<file path="config.mk">
export PLATFORM = ihp-sg13g2
export DESIGN_NAME = decode_exec_pipe
export DESIGN_NICKNAME = d
export VERILOG_FILES = /design/src/rtl/decode_exec_pkg.sv /design/src/rtl/decode_exec_pipe_ctrl_decoder.sv /design/src/rtl/decode_exec_pipe.sv
export SDC_FILE = /design/constraint.sdc
export NUM_CORES = 1
export LEC_CHECK = 0
export BUFFER_PORTS_ARGS = -buffer_cell sg13g2_buf_2
export CAP_MARGIN = 20
export CORE_MARGIN = 24
export CORE_UTILIZATION = 45
export CTS_CLUSTER_DIAMETER = 120
export CTS_CLUSTER_SIZE = 5
export DETAILED_ROUTE_END_ITERATION = 7
export PLACE_DENSITY = 0.79
export SYNTH_ARGS = -nofsm -noshare
export SYNTH_HDL_FRONTEND = slang
export SYNTH_SLANG_ARGS = --single-unit
</file>
<file path="constraint.sdc">
create_clock -name clk -period 0.8 [get_ports clk]
set_input_delay 0.16 -clock clk [delete_from_list [all_inputs] [get_ports clk]]
set_output_delay 0.16 -clock clk [all_outputs]
set_load 0.02 [all_outputs]
</file>
<file path="src/rtl/decode_exec_pkg.sv">
// Shared types for the decode/execute pipeline slice: opcode map, control
// encodings and the bundled control word carried through ID/EX.
package decode_exec_pkg;

  localparam logic [5:0] OP_NOP  = 6'h00;
  localparam logic [5:0] OP_ADD  = 6'h01;
  localparam logic [5:0] OP_SUB  = 6'h02;
  localparam logic [5:0] OP_AND  = 6'h03;
  localparam logic [5:0] OP_OR   = 6'h04;
  localparam logic [5:0] OP_XOR  = 6'h05;
  localparam logic [5:0] OP_SLL  = 6'h06;
  localparam logic [5:0] OP_SRL  = 6'h07;
  localparam logic [5:0] OP_MUL  = 6'h08;
  localparam logic [5:0] OP_ADDI = 6'h09;
  localparam logic [5:0] OP_SUBI = 6'h0A;
  localparam logic [5:0] OP_LDR  = 6'h10;
  localparam logic [5:0] OP_STR  = 6'h11;
  localparam logic [5:0] OP_MOVI = 6'h12;
  localparam logic [5:0] OP_B    = 6'h20;

  typedef enum logic [4:0] {
    ALU_ADD = 5'd0,
    ALU_SUB = 5'd1,
    ALU_AND = 5'd2,
    ALU_OR  = 5'd3,
    ALU_XOR = 5'd4,
    ALU_SLL = 5'd5,
    ALU_SRL = 5'd6,
    ALU_MUL = 5'd7
  } alu_ctrl_e;

  typedef enum logic [1:0] {
    WB_MEM = 2'b00,
    WB_ALU = 2'b01,
    WB_IMM = 2'b10
  } wb_sel_e;

  typedef enum logic [1:0] {
    IMM_10 = 2'b00,
    IMM_15 = 2'b01,
    IMM_20 = 2'b10
  } imm_sel_e;

  typedef struct packed {
    wb_sel_e   mem_to_reg;
    logic      mem_write;
    logic      alu_src;
    imm_sel_e  imm_src;
    logic      reg_write;
    alu_ctrl_e alu_control;
  } ctrl_t;

  // All-zero control word: what NOP, illegal opcodes, reset and flush produce.
  localparam ctrl_t CTRL_NOP = '{
    mem_to_reg:  WB_MEM,
    mem_write:   1'b0,
    alu_src:     1'b0,
    imm_src:     IMM_10,
    reg_write:   1'b0,
    alu_control: ALU_ADD
  };

endpackage

</file>
<file path="src/rtl/decode_exec_pipe_ctrl_decoder.sv">
// Purely combinational opcode decoder: opcode -> control word plus branch redirect.
module ctrl_decoder
  import decode_exec_pkg::*;
#(
  parameter int OPW = 6
) (
  input  logic [OPW-1:0] opcode,
  output ctrl_t          o_ctrl,
  output logic           o_pc_src
);

  // Reg-reg ops are numbered so that alu_control = opcode - 1.
  logic [4:0] w_alu_idx;
  assign w_alu_idx = opcode[4:0] - 5'd1;

  always_comb begin
    o_ctrl   = CTRL_NOP;
    o_pc_src = 1'b0;
    case (opcode)
      OP_ADD, OP_SUB, OP_AND, OP_OR, OP_XOR, OP_SLL, OP_SRL, OP_MUL: begin
        o_ctrl.mem_to_reg  = WB_ALU;
        o_ctrl.reg_write   = 1'b1;
        o_ctrl.alu_control = alu_ctrl_e'(w_alu_idx);
      end
      OP_ADDI, OP_SUBI: begin
        o_ctrl.mem_to_reg  = WB_ALU;
        o_ctrl.alu_src     = 1'b1;
        o_ctrl.reg_write   = 1'b1;
        o_ctrl.alu_control = (opcode == OP_SUBI) ? ALU_SUB : ALU_ADD;
      end
      OP_LDR: begin
        o_ctrl.alu_src   = 1'b1;
        o_ctrl.reg_write = 1'b1;
      end
      OP_STR: begin
        o_ctrl.mem_write = 1'b1;
        o_ctrl.alu_src   = 1'b1;
      end
      OP_MOVI: begin
        o_ctrl.mem_to_reg = WB_IMM;
        o_ctrl.alu_src    = 1'b1;
        o_ctrl.imm_src    = IMM_20;
        o_ctrl.reg_write  = 1'b1;
      end
      OP_B: begin
        o_pc_src       = 1'b1;
        o_ctrl.alu_src = 1'b1;
        o_ctrl.imm_src = IMM_15;
      end
      default: ;
    endcase
  end

endmodule

</file>
<file path="src/rtl/decode_exec_pipe.sv">
// Decode plus ID/EX and EX/MEM pipeline banks of the 26-bit-instruction core.
// Optional macro PIPE_FLUSH_EN adds a flush input that turns the ID/EX load into a NOP.
module decode_exec_pipe
  import decode_exec_pkg::*;
#(
  parameter int DW  = 32,
  parameter int OPW = 6
) (
  input  logic           clk,
  input  logic           rst,
`ifdef PIPE_FLUSH_EN
  input  logic           flush,
`endif
  input  logic [OPW-1:0] opcode,
  output logic           pc_src,
  output logic [1:0]     imm_src,
  input  logic [DW-1:0]  id_pc,
  input  logic [DW-1:0]  id_rd1,
  input  logic [DW-1:0]  id_rd2,
  input  logic [DW-1:0]  id_sign_imm,
  output logic [1:0]     ex_mem_to_reg,
  output logic           ex_mem_write,
  output logic           ex_alu_src,
  output logic           ex_reg_write,
  output logic [1:0]     ex_imm_src,
  output logic [4:0]     ex_alu_control,
  output logic [DW-1:0]  ex_pc,
  output logic [DW-1:0]  ex_rd1,
  output logic [DW-1:0]  ex_rd2,
  output logic [DW-1:0]  ex_sign_imm,
  input  logic [DW-1:0]  ex_operand_b,
  input  logic [DW-1:0]  ex_alu_result,
  output logic [1:0]     mem_mem_to_reg,
  output logic           mem_mem_write,
  output logic           mem_reg_write,
  output logic [DW-1:0]  mem_pc,
  output logic [DW-1:0]  mem_store_data,
  output logic [DW-1:0]  mem_alu_result,
  output logic [DW-1:0]  mem_sign_imm
);

  ctrl_t w_id_ctrl;
  ctrl_t w_id_ctrl_next;

  ctrl_decoder #(.OPW(OPW)) u_ctrl_decoder (
    .opcode   (opcode),
    .o_ctrl   (w_id_ctrl),
    .o_pc_src (pc_src)
  );

  assign imm_src = w_id_ctrl.imm_src;

`ifdef PIPE_FLUSH_EN
  assign w_id_ctrl_next = flush ? CTRL_NOP : w_id_ctrl;
`else
  assign w_id_ctrl_next = w_id_ctrl;
`endif

  // ID/EX bank
  ctrl_t         r_ex_ctrl;
  logic [DW-1:0] r_ex_pc;
  logic [DW-1:0] r_ex_rd1;
  logic [DW-1:0] r_ex_rd2;
  logic [DW-1:0] r_ex_sign_imm;

  always_ff @(posedge clk) begin
    if (rst) begin
      r_ex_ctrl     <= CTRL_NOP;
      r_ex_pc       <= '0;
      r_ex_rd1      <= '0;
      r_ex_rd2      <= '0;
      r_ex_sign_imm <= '0;
    end else begin
      r_ex_ctrl     <= w_id_ctrl_next;
      r_ex_pc       <= id_pc;
      r_ex_rd1      <= id_rd1;
      r_ex_rd2      <= id_rd2;
      r_ex_sign_imm <= id_sign_imm;
    end
  end

  assign ex_mem_to_reg  = r_ex_ctrl.mem_to_reg;
  assign ex_mem_write   = r_ex_ctrl.mem_write;
  assign ex_alu_src     = r_ex_ctrl.alu_src;
  assign ex_reg_write   = r_ex_ctrl.reg_write;
  assign ex_imm_src     = r_ex_ctrl.imm_src;
  assign ex_alu_control = r_ex_ctrl.alu_control;
  assign ex_pc          = r_ex_pc;
  assign ex_rd1         = r_ex_rd1;
  assign ex_rd2         = r_ex_rd2;
  assign ex_sign_imm    = r_ex_sign_imm;

  // EX/MEM bank; the ALU B operand doubles as store data.
  logic [1:0]    r_mem_mem_to_reg;
  logic          r_mem_mem_write;
  logic          r_mem_reg_write;
  logic [DW-1:0] r_mem_pc;
  logic [DW-1:0] r_mem_store_data;
  logic [DW-1:0] r_mem_alu_result;
  logic [DW-1:0] r_mem_sign_imm;

  always_ff @(posedge clk) begin
    if (rst) begin
      r_mem_mem_to_reg <= '0;
      r_mem_mem_write  <= 1'b0;
      r_mem_reg_write  <= 1'b0;
      r_mem_pc         <= '0;
      r_mem_store_data <= '0;
      r_mem_alu_result <= '0;
      r_mem_sign_imm   <= '0;
    end else begin
      r_mem_mem_to_reg <= r_ex_ctrl.mem_to_reg;
      r_mem_mem_write  <= r_ex_ctrl.mem_write;
      r_mem_reg_write  <= r_ex_ctrl.reg_write;
      r_mem_pc         <= r_ex_pc;
      r_mem_store_data <= ex_operand_b;
      r_mem_alu_result <= ex_alu_result;
      r_mem_sign_imm   <= r_ex_sign_imm;
    end
  end

  assign mem_mem_to_reg = r_mem_mem_to_reg;
  assign mem_mem_write  = r_mem_mem_write;
  assign mem_reg_write  = r_mem_reg_write;
  assign mem_pc         = r_mem_pc;
  assign mem_store_data = r_mem_store_data;
  assign mem_alu_result = r_mem_alu_result;
  assign mem_sign_imm   = r_mem_sign_imm;

endmodule

</file>
* Word-level counts from Yosys, hierarchy flattened *
Cells that the tools add are included.

word-level totals
  logic and storage cells = 45
  output and inout port bits = 275
  bits in registers = 272
  bits of input ports = 200

operators by class
  add/sub/neg operators = 1
  equality and inequality tests = 14
  reduce and logical (&&, ||, !) cells = 5
  multiplexer cells = 8

operators by type and width
  cell                                                  count
  equality test 6 x 3 -> 1 bit (second input constant)  4
  equality test 6 x 4 -> 1 bit (second input constant)  3
  equality test 6 x 5 -> 1 bit (second input constant)  3
  equality test 6 x 2 -> 1 bit (second input constant)  2
  OR reduction 12 bit                                   1
  one-hot mux 5 bit (2 select lines)                    1
  OR reduction 10 bit                                   1
  one-hot mux 2 bit (2 select lines)                    2
  OR reduction 8 bit                                    1
  equality test 6 x 1 -> 1 bit (second input constant)  1
  equality test 6 bit (second input constant)           1
  OR reduction 6 bit                                    1
  2-to-1 mux 1 bit                                      5
  subtractor 5 x 1 -> 5 bit (second input constant)     1
  OR reduction 2 bit                                    1

* Logic depth before layout (Yosys ltp) *
Gate-level depths: netlist of the first run.

  word-level depth = 3
  mapped depth = 5
  mapped depth without buffers = 3

* By module *
From an unflattened synthesis of the first run, not the netlist that was laid out.

second synthesis, totals
  cell total of the unflattened synthesis = 617
  area total of the unflattened synthesis = 17126.1 um^2

by module, submodules not included
  module            area an instance (um^2)  instances  cells an instance
  decode_exec_pipe  16732.4                  1          576
  ctrl_decoder      393.7                    1          41

* Worst setup path after synthesis of the first run *
OpenSTA, ideal clock, no wires.

  path kind = input -> output
  start point = input port opcode[0]
  end point = output port imm_src[0]
  stages = 4
  arrival = 0.684 ns
  path slack = -0.044 ns
  cells stage by stage = buf_8 -> nor4_2 -> and2_1 -> buf_1

between the ends
  word-level cells in the longest chain between the ends = 2
  elaborated cells between the ends (all ways) = 3
  those cells by class = 2 x eq/ne; 1 x mux

RTL lines
  item                                                                 line                                 RTL
  start: declaration                                                   decode_exec_pipe.sv:14               input logic [OPW-1:0] opcode,
  equality test 6 bit or equality test 6 x 5 -> 1 bit (tied branches)  decode_exec_pipe_ctrl_decoder.sv:19  case (opcode)
  one-hot mux 2 bit (2 select lines) (*)                               decode_exec_pipe_ctrl_decoder.sv:19
  end: declaration                                                     decode_exec_pipe.sv:16               output logic [1:0] imm_src,

Mark *: on every way between the ends. The rest lies on a longest branch, timed or not.

* Final worst setup path of the first run *
  start point = input port opcode[3]
  end point = output port imm_src[0]

Same word-level chain as after synthesis.

==> results.txt, run 1 <==
----------------------------------------------------
[Timing]
  Max-fanout violation count ... 0
  Max-slew headroom at the worst pin ... 91.9%
  Final number of max-transition violations ... 0
  Clock period minus final worst setup slack ... 0.869 ns
  Unrepaired setup endpoints after global routing ... true
  Final count of negative-setup-slack endpoints ... 6
  Final hold viol count ... 0
  Share of the clock period used by the worst path ... 109%
  Post-route clock skew ... 0.0150 ns
  Worst-Margin Slew ... 0.203 ns
  Post-layout worst setup margin ... -0.0687 ns
  Fmax ... 1150 MHz

[Route]
  Routed vias ... 9453
  Routed wire length per instance ... 45.9 um
  Iteration count of the initial detailed-routing pass ... 5
  Post-Route WL ... 76300 um
  Wire length on Metal2 ... 41200 um
  DRC violations left ... 0
  Number of nets with antenna violations after detailed routing ... 0
  Via/cell ratio ... 5.69
  Drt initial violations ... 910
  Metal3 wire length ... 29900 um
  Metal4 Routed Length ... 5150 um

[Finish]
  Final instance count without filler cells ... 1660
  Filler cells ... 655
  Area Overhead vs Synth ... 97.0%
  Fraction of final layout cells sized beyond drive strength 1 ... 44.9%
  Nets ... 1860
  Ant. Diodes ... 0
  Post-route core utilization ... 91.5%

[Synthesis]
  Register bit count reported by yosys ... 270
  Synth Instances ... 608
  Synthesis warning total ... 1
  Area fraction of the dominant cell type after synthesis ... 80.7%
  Area leader, netlist ... sg13g2_dfrbpq_1
  Ranking of synthesized cells by area ... sg13g2_dfrbpq_1 81%, sg13g2_nor2b_1 14%, sg13g2_buf_2 1.1%
  Netlist area before placement ... 16400 sq um
  Post-synthesis average cell area ... 27.0 sq um
  Sequential cell area fraction in the yosys report ... 80.7%
  Number of different library cells in the post-synthesis netlist ... 27

[CTS]
  Clock Path Buffers ... 3
  Clock slew at the register clock pins of the worst setup and hold paths ... 0.03 ns
  CTS H-tree depth ... 3
  Clock network latency to the later pin of the worst-skew pair ... 0.33 ns
  TritonCTS clock tree ... done
  TritonCTS Buffers ... 63
  Number of sinks driven by the clock tree ... 270
  Root cell of the clock tree ... sg13g2_buf_8

[Pwr]
  P_leak ... 0.679 uW
  Final total power ... 39200 uW
  Worst voltage drop across the vdd grid ... 21200 uV
  Power density over cell area ... 1210 nW/um^2

[Placement]
  Placed Cells ... 1382
  Global placer's final weighted congestion ... 0.650
  Estimated wirelength of the detail-placed design ... 35600 um
  Placement Setup Slack ... -0.0388 ns
  Number of I/O port buffers ... 472

[Status]
  Violated checks ... setup timing
  Outcome ... complete, but fails checks

[Floorplan]
  Die H ... 239 um
  Number of tapcells ... 0
  Effective utilization at floorplan ... 46.5%
  Placement row count ... 49
  CORE AREA ... 35300 sq um
  I/O pin count ... 475
  Die X ... 239 um
  DIE AREA ... 57100 sq um

[Hold path]
  HP Start ... id_rd2[12]
  Type of the worst min-delay path ... in2reg

[Global routing]
  Global-route usage over all layers ... 13.8%
  Pin count of the biggest net entering global routing ... 9
  Via count of the first global-routing pass ... 8579
  Antenna violations before repair ... 0
  Overflow left after global routing ... 0
  First-pass GRT wire length ... 84600 um

[Setup path]
  CP arrival ... 0.71 ns
  Sort of element at the end of the critical path ... primary output
  Startpoint type of the worst setup path ... input pin
  Required time at the worst-slack endpoint ... 0.64 ns
  Worst r2r src ... ex_sign_imm[29]$_SDFF_PP0_
  Peak fanout along the critical path ... 2
  Startpoint-to-endpoint class of the critical path ... in2out
  Worst setup path start ... opcode[3]

[Flow run]
  Max cap viols ... 0

----------------------------------------------------
cell families after synthesis:
group                     count (synthesis)  synth area share (%)
AOI/OAI and AO/OA                         7                 0.398
xor gates and xnor gates                  1                0.0885
buffers and inverters                    39                  2.60
DFF                                     270                  80.7
other                                     2                0.0885
and+or+nand+nor                         289                  16.2
synth_stat cells:
| cell type | n |
|---|---|
| sg13g2_and4_1 | 1 |
| sg13g2_nor2_2 | 1 |
| sg13g2_buf_2 | 19 |
| sg13g2_nand3b_1 | 2 |
| sg13g2_a22oi_1 | 1 |
| sg13g2_tiehi | 1 |
| sg13g2_and2_1 | 2 |
| sg13g2_nand4_1 | 2 |
| sg13g2_buf_8 | 3 |
| sg13g2_nor2_1 | 3 |
| sg13g2_nand2_2 | 1 |
| sg13g2_inv_1 | 3 |
| sg13g2_dfrbpq_1 | 270 |
| sg13g2_a21oi_1 | 3 |
| sg13g2_xor2_1 | 1 |
| sg13g2_o21ai_1 | 3 |
| sg13g2_nor3_1 | 4 |
| sg13g2_nor2b_1 | 262 |
| sg13g2_nand2_1 | 1 |
| sg13g2_nor4_1 | 3 |
| sg13g2_nor4_2 | 1 |
| sg13g2_nand2b_1 | 3 |
| sg13g2_nand3_1 | 3 |
| sg13g2_buf_1 | 4 |
| sg13g2_tielo | 1 |
| sg13g2_buf_4 | 9 |
| sg13g2_inv_2 | 1 |
final timing paths:
| check | endpoint | slack, ns | cells past startpoint |
|---|---|---|---|
| max | imm_src[0] | -0.07 | 4 |
| min | ex_rd2[12]$_SDFF_PP0_ | 0.03 | 2 |
| max reg2reg | mem_sign_imm[29]$_SDFF_PP0_ | 0.24 | 2 |
| min reg2reg | mem_pc[7]$_SDFF_PP0_ | 0.29 | 1 |
cell type report:
cell class              instances  area, sq um  area share, %
flip-flops and latches        270        13500           41.9
clock buffers                  65         2750           8.52
multi-input cells             297         2740           8.49
repair buffers                752        11300           34.9
tie cells                     272         1970           6.11
inverters                       4         25.4         0.0786
worst max-delay path: stages:
cell,delay [ns]
sg13g2_buf_16,0.06
sg13g2_nor4_2,0.20
sg13g2_and2_2,0.19
sg13g2_buf_8,0.10
timing repair:
action | CTS | global route
gates resized for setup | 39 | 417
hold buffers | 186 | 4
endpoints found under the setup margin | 20 | 205
setup buffers | 8 | 18
endpoints found under the hold margin | 186 | 4
pin swaps | 2 | 4
power breakdown:
part,switching [uW],total (uW),internal (uW)
clock,5270,16200,10900
sequential,308,19400,19100
combinational,1590,3680,2090
total,7170,39200,32100
cells in the final DEF (no fill, tap or decap):
cell type | Yosys | routed
sg13g2_tiehi | 1 | 270
sg13g2_inv_2 | 1 | 2
sg13g2_a22oi_1 | 1 | 1
sg13g2_buf_1 | 4 | 60
sg13g2_nand2_2 | 1 | 1
sg13g2_tielo | 1 | 2
sg13g2_nor2b_1 | 262 | 262
sg13g2_nand4_1 | 2 | 2
sg13g2_buf_16 | 0 | 59
sg13g2_o21ai_1 | 3 | 3
sg13g2_and2_2 | 0 | 1
sg13g2_nand2_1 | 1 | 1
sg13g2_buf_2 | 19 | 279
sg13g2_and4_1 | 1 | 1
sg13g2_nor2_2 | 1 | 1
sg13g2_nor3_2 | 0 | 1
sg13g2_a21oi_1 | 3 | 3
sg13g2_inv_1 | 3 | 2
sg13g2_nand3b_1 | 2 | 2
sg13g2_nor4_2 | 1 | 1
sg13g2_nor3_1 | 4 | 3
sg13g2_and2_1 | 2 | 1
sg13g2_buf_4 | 9 | 13
sg13g2_buf_8 | 3 | 216
sg13g2_dlygate4sd3_1 | 0 | 190
sg13g2_dfrbpq_2 | 0 | 171
sg13g2_xor2_1 | 1 | 1
sg13g2_nor2_1 | 3 | 3
sg13g2_dfrbpq_1 | 270 | 99
sg13g2_nand3_1 | 3 | 3
sg13g2_nand2b_1 | 3 | 3
sg13g2_nor4_1 | 3 | 3
through the flow:
step / hold WS (ns) / cell area, sq um / setup TNS [ns]
6_report: 0.0256 / 32300 / -0.212
5_1_grt: 0.00241 / 32300 / -1.86
4_1_cts: 0.000816 / 29200 / -0.0273
3_5_place_dp: 0.259 / 23000 / -0.522
3_3_place_gp: 0.257 / 23000 / -0.194
2_1_floorplan: 0.221 / 18400 / -0.00318
layer usage:
layer,up-vias,track usage [%],part of all wire (%)
Metal1,3944,-,-
Metal2,4947,36.9,54
Metal3,560,19.4,39
Metal4,2,0.595,6.7
Metal5,-,0.0540,0.033
Power figures use the tool's default switching activity.
==> run 2, diff against run 1 <==
--- a/config.mk
+++ b/config.mk
@@ -5,6 +5,7 @@
 export SDC_FILE = /design/constraint.sdc
 export NUM_CORES = 1
 export LEC_CHECK = 0
+export ABC_AREA = 1
 export BUFFER_PORTS_ARGS = -buffer_cell sg13g2_buf_2
 export CAP_MARGIN = 20
 export CORE_MARGIN = 24
==> run 2 against run 1 <==
The flow still finishes with violations (setup timing). Non-clock buffer count is 28 higher. Synthesized area is 0.53% lower. Total power is 1.4% higher. Core utilization is 3.9 points higher. Sequential power hardly changed. Global-route usage is 1.1 points higher.
==> results.txt, run 2 <==
----------------------------------------------------
[Status]
  Outcome ... complete, but fails checks
  Violated checks ... setup timing

[CTS]
  Clock Path Buffers ... 3 (unchanged)
  CTS H-tree depth ... 3 (unchanged)
  Clock network latency to the later pin of the worst-skew pair ... 0.33 ns (about the same)
  Root cell of the clock tree ... sg13g2_buf_8
  TritonCTS clock tree ... done
  TritonCTS Buffers ... 63 (unchanged)
  Clock slew at the register clock pins of the worst setup and hold paths ... 0.02 ns (about the same)
  Number of sinks driven by the clock tree ... 270 (unchanged)

[Floorplan]
  DIE AREA ... 56800 sq um (-0.42%)
  I/O pin count ... 475 (unchanged)
  Die H ... 238 um (-0.21%)
  Effective utilization at floorplan ... 46.3% (-0.13 points)
  Placement row count ... 49 (unchanged)
  CORE AREA ... 35200 sq um (-0.25%)
  Die X ... 238 um (-0.21%)
  Number of tapcells ... 0 (unchanged)

[Finish]
  Post-route core utilization ... 95.4% (+3.9 points)
  Combined area of the multi-input logic cells ... 2720 sq um (-0.93%)
  Commonest cells after routing, fill and taps aside ... 275 x sg13g2_buf_8, 270 x sg13g2_tiehi, 260 x sg13g2_nor2b_1
  Nets ... 1902 (+2.3%)
  Most common library cell in the layout ignoring fill and taps ... sg13g2_buf_8
  Filler cells ... 464 (-29%)
  Area Overhead vs Synth ... 106%
  Fraction of final layout cells sized beyond drive strength 1 ... 48.2% (+3.4 points)
  Area taken by flip-flops and latches ... 13600 sq um (+0.74%)
  Ant. Diodes ... 0 (unchanged)

[Timing]
  Setup TNS ... -0.862 ns (-0.650 ns)
  Final hold viol count ... 0 (unchanged)
  Max-slew headroom at the worst pin ... 91.7% (-0.20 points)
  Post-Route Hold Slack ... 0.0169 ns (-0.00868 ns)
  Final number of max-transition violations ... 0 (unchanged)
  Worst-Margin Slew ... 0.208 ns (+0.00496 ns)
  Fmax ... 1010 MHz (-12%)
  Final count of negative-setup-slack endpoints ... 12 (+6)
  Clock period minus final worst setup slack ... 0.988 ns (+0.119 ns)
  Share of the clock period used by the worst path ... 123% (+15 points)
  Post-layout worst setup margin ... -0.188 ns (-0.119 ns)
  Unrepaired setup endpoints after global routing ... true
  Max-fanout violation count ... 0 (unchanged)
  Post-route clock skew ... 0.0102 ns (-0.00480 ns)

[Hold path]
  Worst hold path cell count ... 2 (unchanged)
  WHS Endpoint ... ex_sign_imm[3]$_SDFF_PP0_
  HP Start ... id_sign_imm[3]
  Type of the worst min-delay path ... in2reg

[Flow run]
  Max cap viols ... 0 (unchanged)

[Setup path]
  Longest individual stage delay on the worst path ... 0.19 ns (about the same)
  Worst reg-to-reg path cell count ... 2 (unchanged)
  Startpoint-to-endpoint class of the critical path ... in2reg
  Worst r2r src ... ex_pc[15]$_SDFF_PP0_
  Crit path top cell by count ... sg13g2_buf_2
  Worst setup path start ... opcode[0]
  Crit-path cells ... buf_2 > inv_1 > nand3_1 > buf_1 > buf_1 > buf_2 > buf_2 > buf_1 > buf_2 > nand2b_1 > nand2_1
  CP arrival ... 1.18 ns (+0.47 ns)
  Number of buffers and inverters on the critical path ... 8 (+6)
  Peak fanout along the critical path ... 4 (+2)
  Required time at the worst-slack endpoint ... 1.00 ns (+0.36 ns)
  CP top delay family ... buffers and inverters
  Crit Reg-Reg Endpoint ... mem_pc[15]$_SDFF_PP0_
  Number of stages on the worst setup path ... 11 (+7)
  CP max stage cell ... sg13g2_nand3_1
  Startpoint type of the worst setup path ... input pin
  Setup slack of the worst register-to-register path ... 0.17 ns (-0.07 ns)
  Sort of element at the end of the critical path ... register

[Global routing]
  Via count of the first global-routing pass ... 8917 (+3.9%)
  First-pass GRT wire length ... 90200 um (+6.6%)
  Overflow left after global routing ... 0 (unchanged)
  Global-route usage over all layers ... 14.9% (+1.1 points)
  Pin count of the biggest net entering global routing ... 9 (unchanged)
  Antenna violations before repair ... 0 (unchanged)

[Synthesis]
  Post-synthesis average cell area ... 26.3 sq um (-2.5%)
  Ranking of synthesized cells by instance count ... 270 x sg13g2_dfrbpq_1, 260 x sg13g2_nor2b_1, 19 x sg13g2_buf_2
  Synthesis warning total ... 1 (unchanged)
  Netlist area before placement ... 16300 sq um (-0.53%)
  Area fraction of the dominant cell type after synthesis ... 81.1% (+0.43 points)
  Most instantiated flip-flop cell in the synthesis netlist ... sg13g2_dfrbpq_1
  Ranking of synthesized cells by area ... sg13g2_dfrbpq_1 81%, sg13g2_nor2b_1 14%, sg13g2_buf_2 1.1%
  Most frequent cell after synthesis ... sg13g2_dfrbpq_1
  Area leader, netlist ... sg13g2_dfrbpq_1
  Register bit count reported by yosys ... 270 (unchanged)
  Sequential cell area fraction in the yosys report ... 81.1% (+0.43 points)
  Synth Instances ... 620 (+2.0%)
  Number of different library cells in the post-synthesis netlist ... 15 (-44%)

[Pwr]
  Switching Share ... 18.8% (+0.48 points)
  P_leak ... 0.653 uW (-3.9%)
  Combinational share of power ... 10.0% (+0.6 points)
  Clock power frac ... 41.1% (about the same)
  Net switching power figure ... 7460 uW (+4.0%)
  Power density over cell area ... 1180 nW/um^2 (-2.5%)
  Internal power of the cells ... 32300 uW (+0.76%)
  Worst voltage drop across the vdd grid ... 28100 uV (+32%)
  Seq pwr share ... 49.0% (-0.4 points)

[Placement]
  Estimated wirelength of the detail-placed design ... 36400 um (+2.3%)
  Placement Setup Slack ... -0.284 ns (-0.245 ns)
  Number of I/O port buffers ... 472 (unchanged)
  Global placer's final weighted congestion ... 0.636 (-2.2%)

[Route]
  Via/cell ratio ... 5.87 (+3.0%)
  Routed vias ... 9987 (+5.6%)
  Post-Route WL ... 83100 um (+8.9%)
  Number of nets with antenna violations after detailed routing ... 0 (unchanged)
  Routed wire length per instance ... 48.8 um (+6.2%)
  DRC violations left ... 0 (unchanged)
  Drt initial violations ... 1189 (+31%)
  Iteration count of the initial detailed-routing pass ... 5 (unchanged)

----------------------------------------------------
run 2: cell types whose count changed after synthesis, moves of 3 or more:
| cell | change |
|---|---|
| sg13g2_a21oi_1 | -3 |
| sg13g2_buf_1 | +8 |
| sg13g2_buf_4 | -7 |
| sg13g2_buf_8 | -3 |
| sg13g2_inv_1 | +12 |
| sg13g2_nand2_1 | +12 |
| sg13g2_nand2_2 | +4 |
| sg13g2_nand3_1 | +4 |
| sg13g2_nor2_1 | +5 |
| sg13g2_nor2_2 | +4 |
| sg13g2_nor3_1 | -3 |
| sg13g2_nor4_1 | -3 |
| sg13g2_o21ai_1 | -3 |
run 2: stage by stage:
stage	power, uW	area (sq um)	cells
6_report	39800	33600	1702
5_1_grt	40200	33600	1702
4_1_cts	37400	29900	1678
3_5_place_dp	21200	23200	1403
3_3_place_gp	21200	23200	1399
2_1_floorplan	20100	18300	890
run 2: final cells by class:
class	count	share of cell area, %
sequential	270	40.6
tie	272	5.88
inverter	15	0.297
clock buffer	65	8.19
multi-input combinational	300	8.09
timing repair buffer	780	36.9
run 2: repair_timing:
action / CTS / global route
endpoints found under the setup margin: 43 / 267
gates resized for setup: 92 / 505
cloned: 0 / 0
setup buffers: 19 / 29
pin swaps: 3 / 7
hold buffers: 191 / 1
endpoints found under the hold margin: 191 / 1
run 2: worst max-delay path by stage:
stage | end | slack [ns]
after CTS | ex_sign_imm[0] | -0.007
after global placement | pc_src | -0.02
final | ex_reg_write$_SDFF_PP0_ | -0.19
after global routing | ex_reg_write$_SDFF_PP0_ | -0.16
after floorplan | imm_src[0] | 0.01
after detailed placement | mem_alu_result[8]$_SDFF_PP0_ | -0.28
run 2: cell families (layout without fill, tap and decap cells):
family	count (synthesis)	after routing	synth area share [%]
simple gates	300	300	16.6
flops	270	270	81.1
buf+inv	48	860	2.27
other cells	2	272	0.0890
run 2: routing by layer:
metal	vias up	global-route usage (%)	wire, um
Metal4	8	1.28	7760
Metal3	729	19.8	31600
Metal5	-	0	99
Metal1	4006	-	-
Metal2	5244	40.8	43600
run 2: power by group through the flow:
stage          registers (uW)  logic, uW  clock network (uW)
3_5_place_dp            19200       2050                   0
6_report                19500       3970               16300
2_1_floorplan           19500        581                   0
3_3_place_gp            19100       2020                   0
5_1_grt                 19500       4090               16700
4_1_cts                 19100       2830               15500
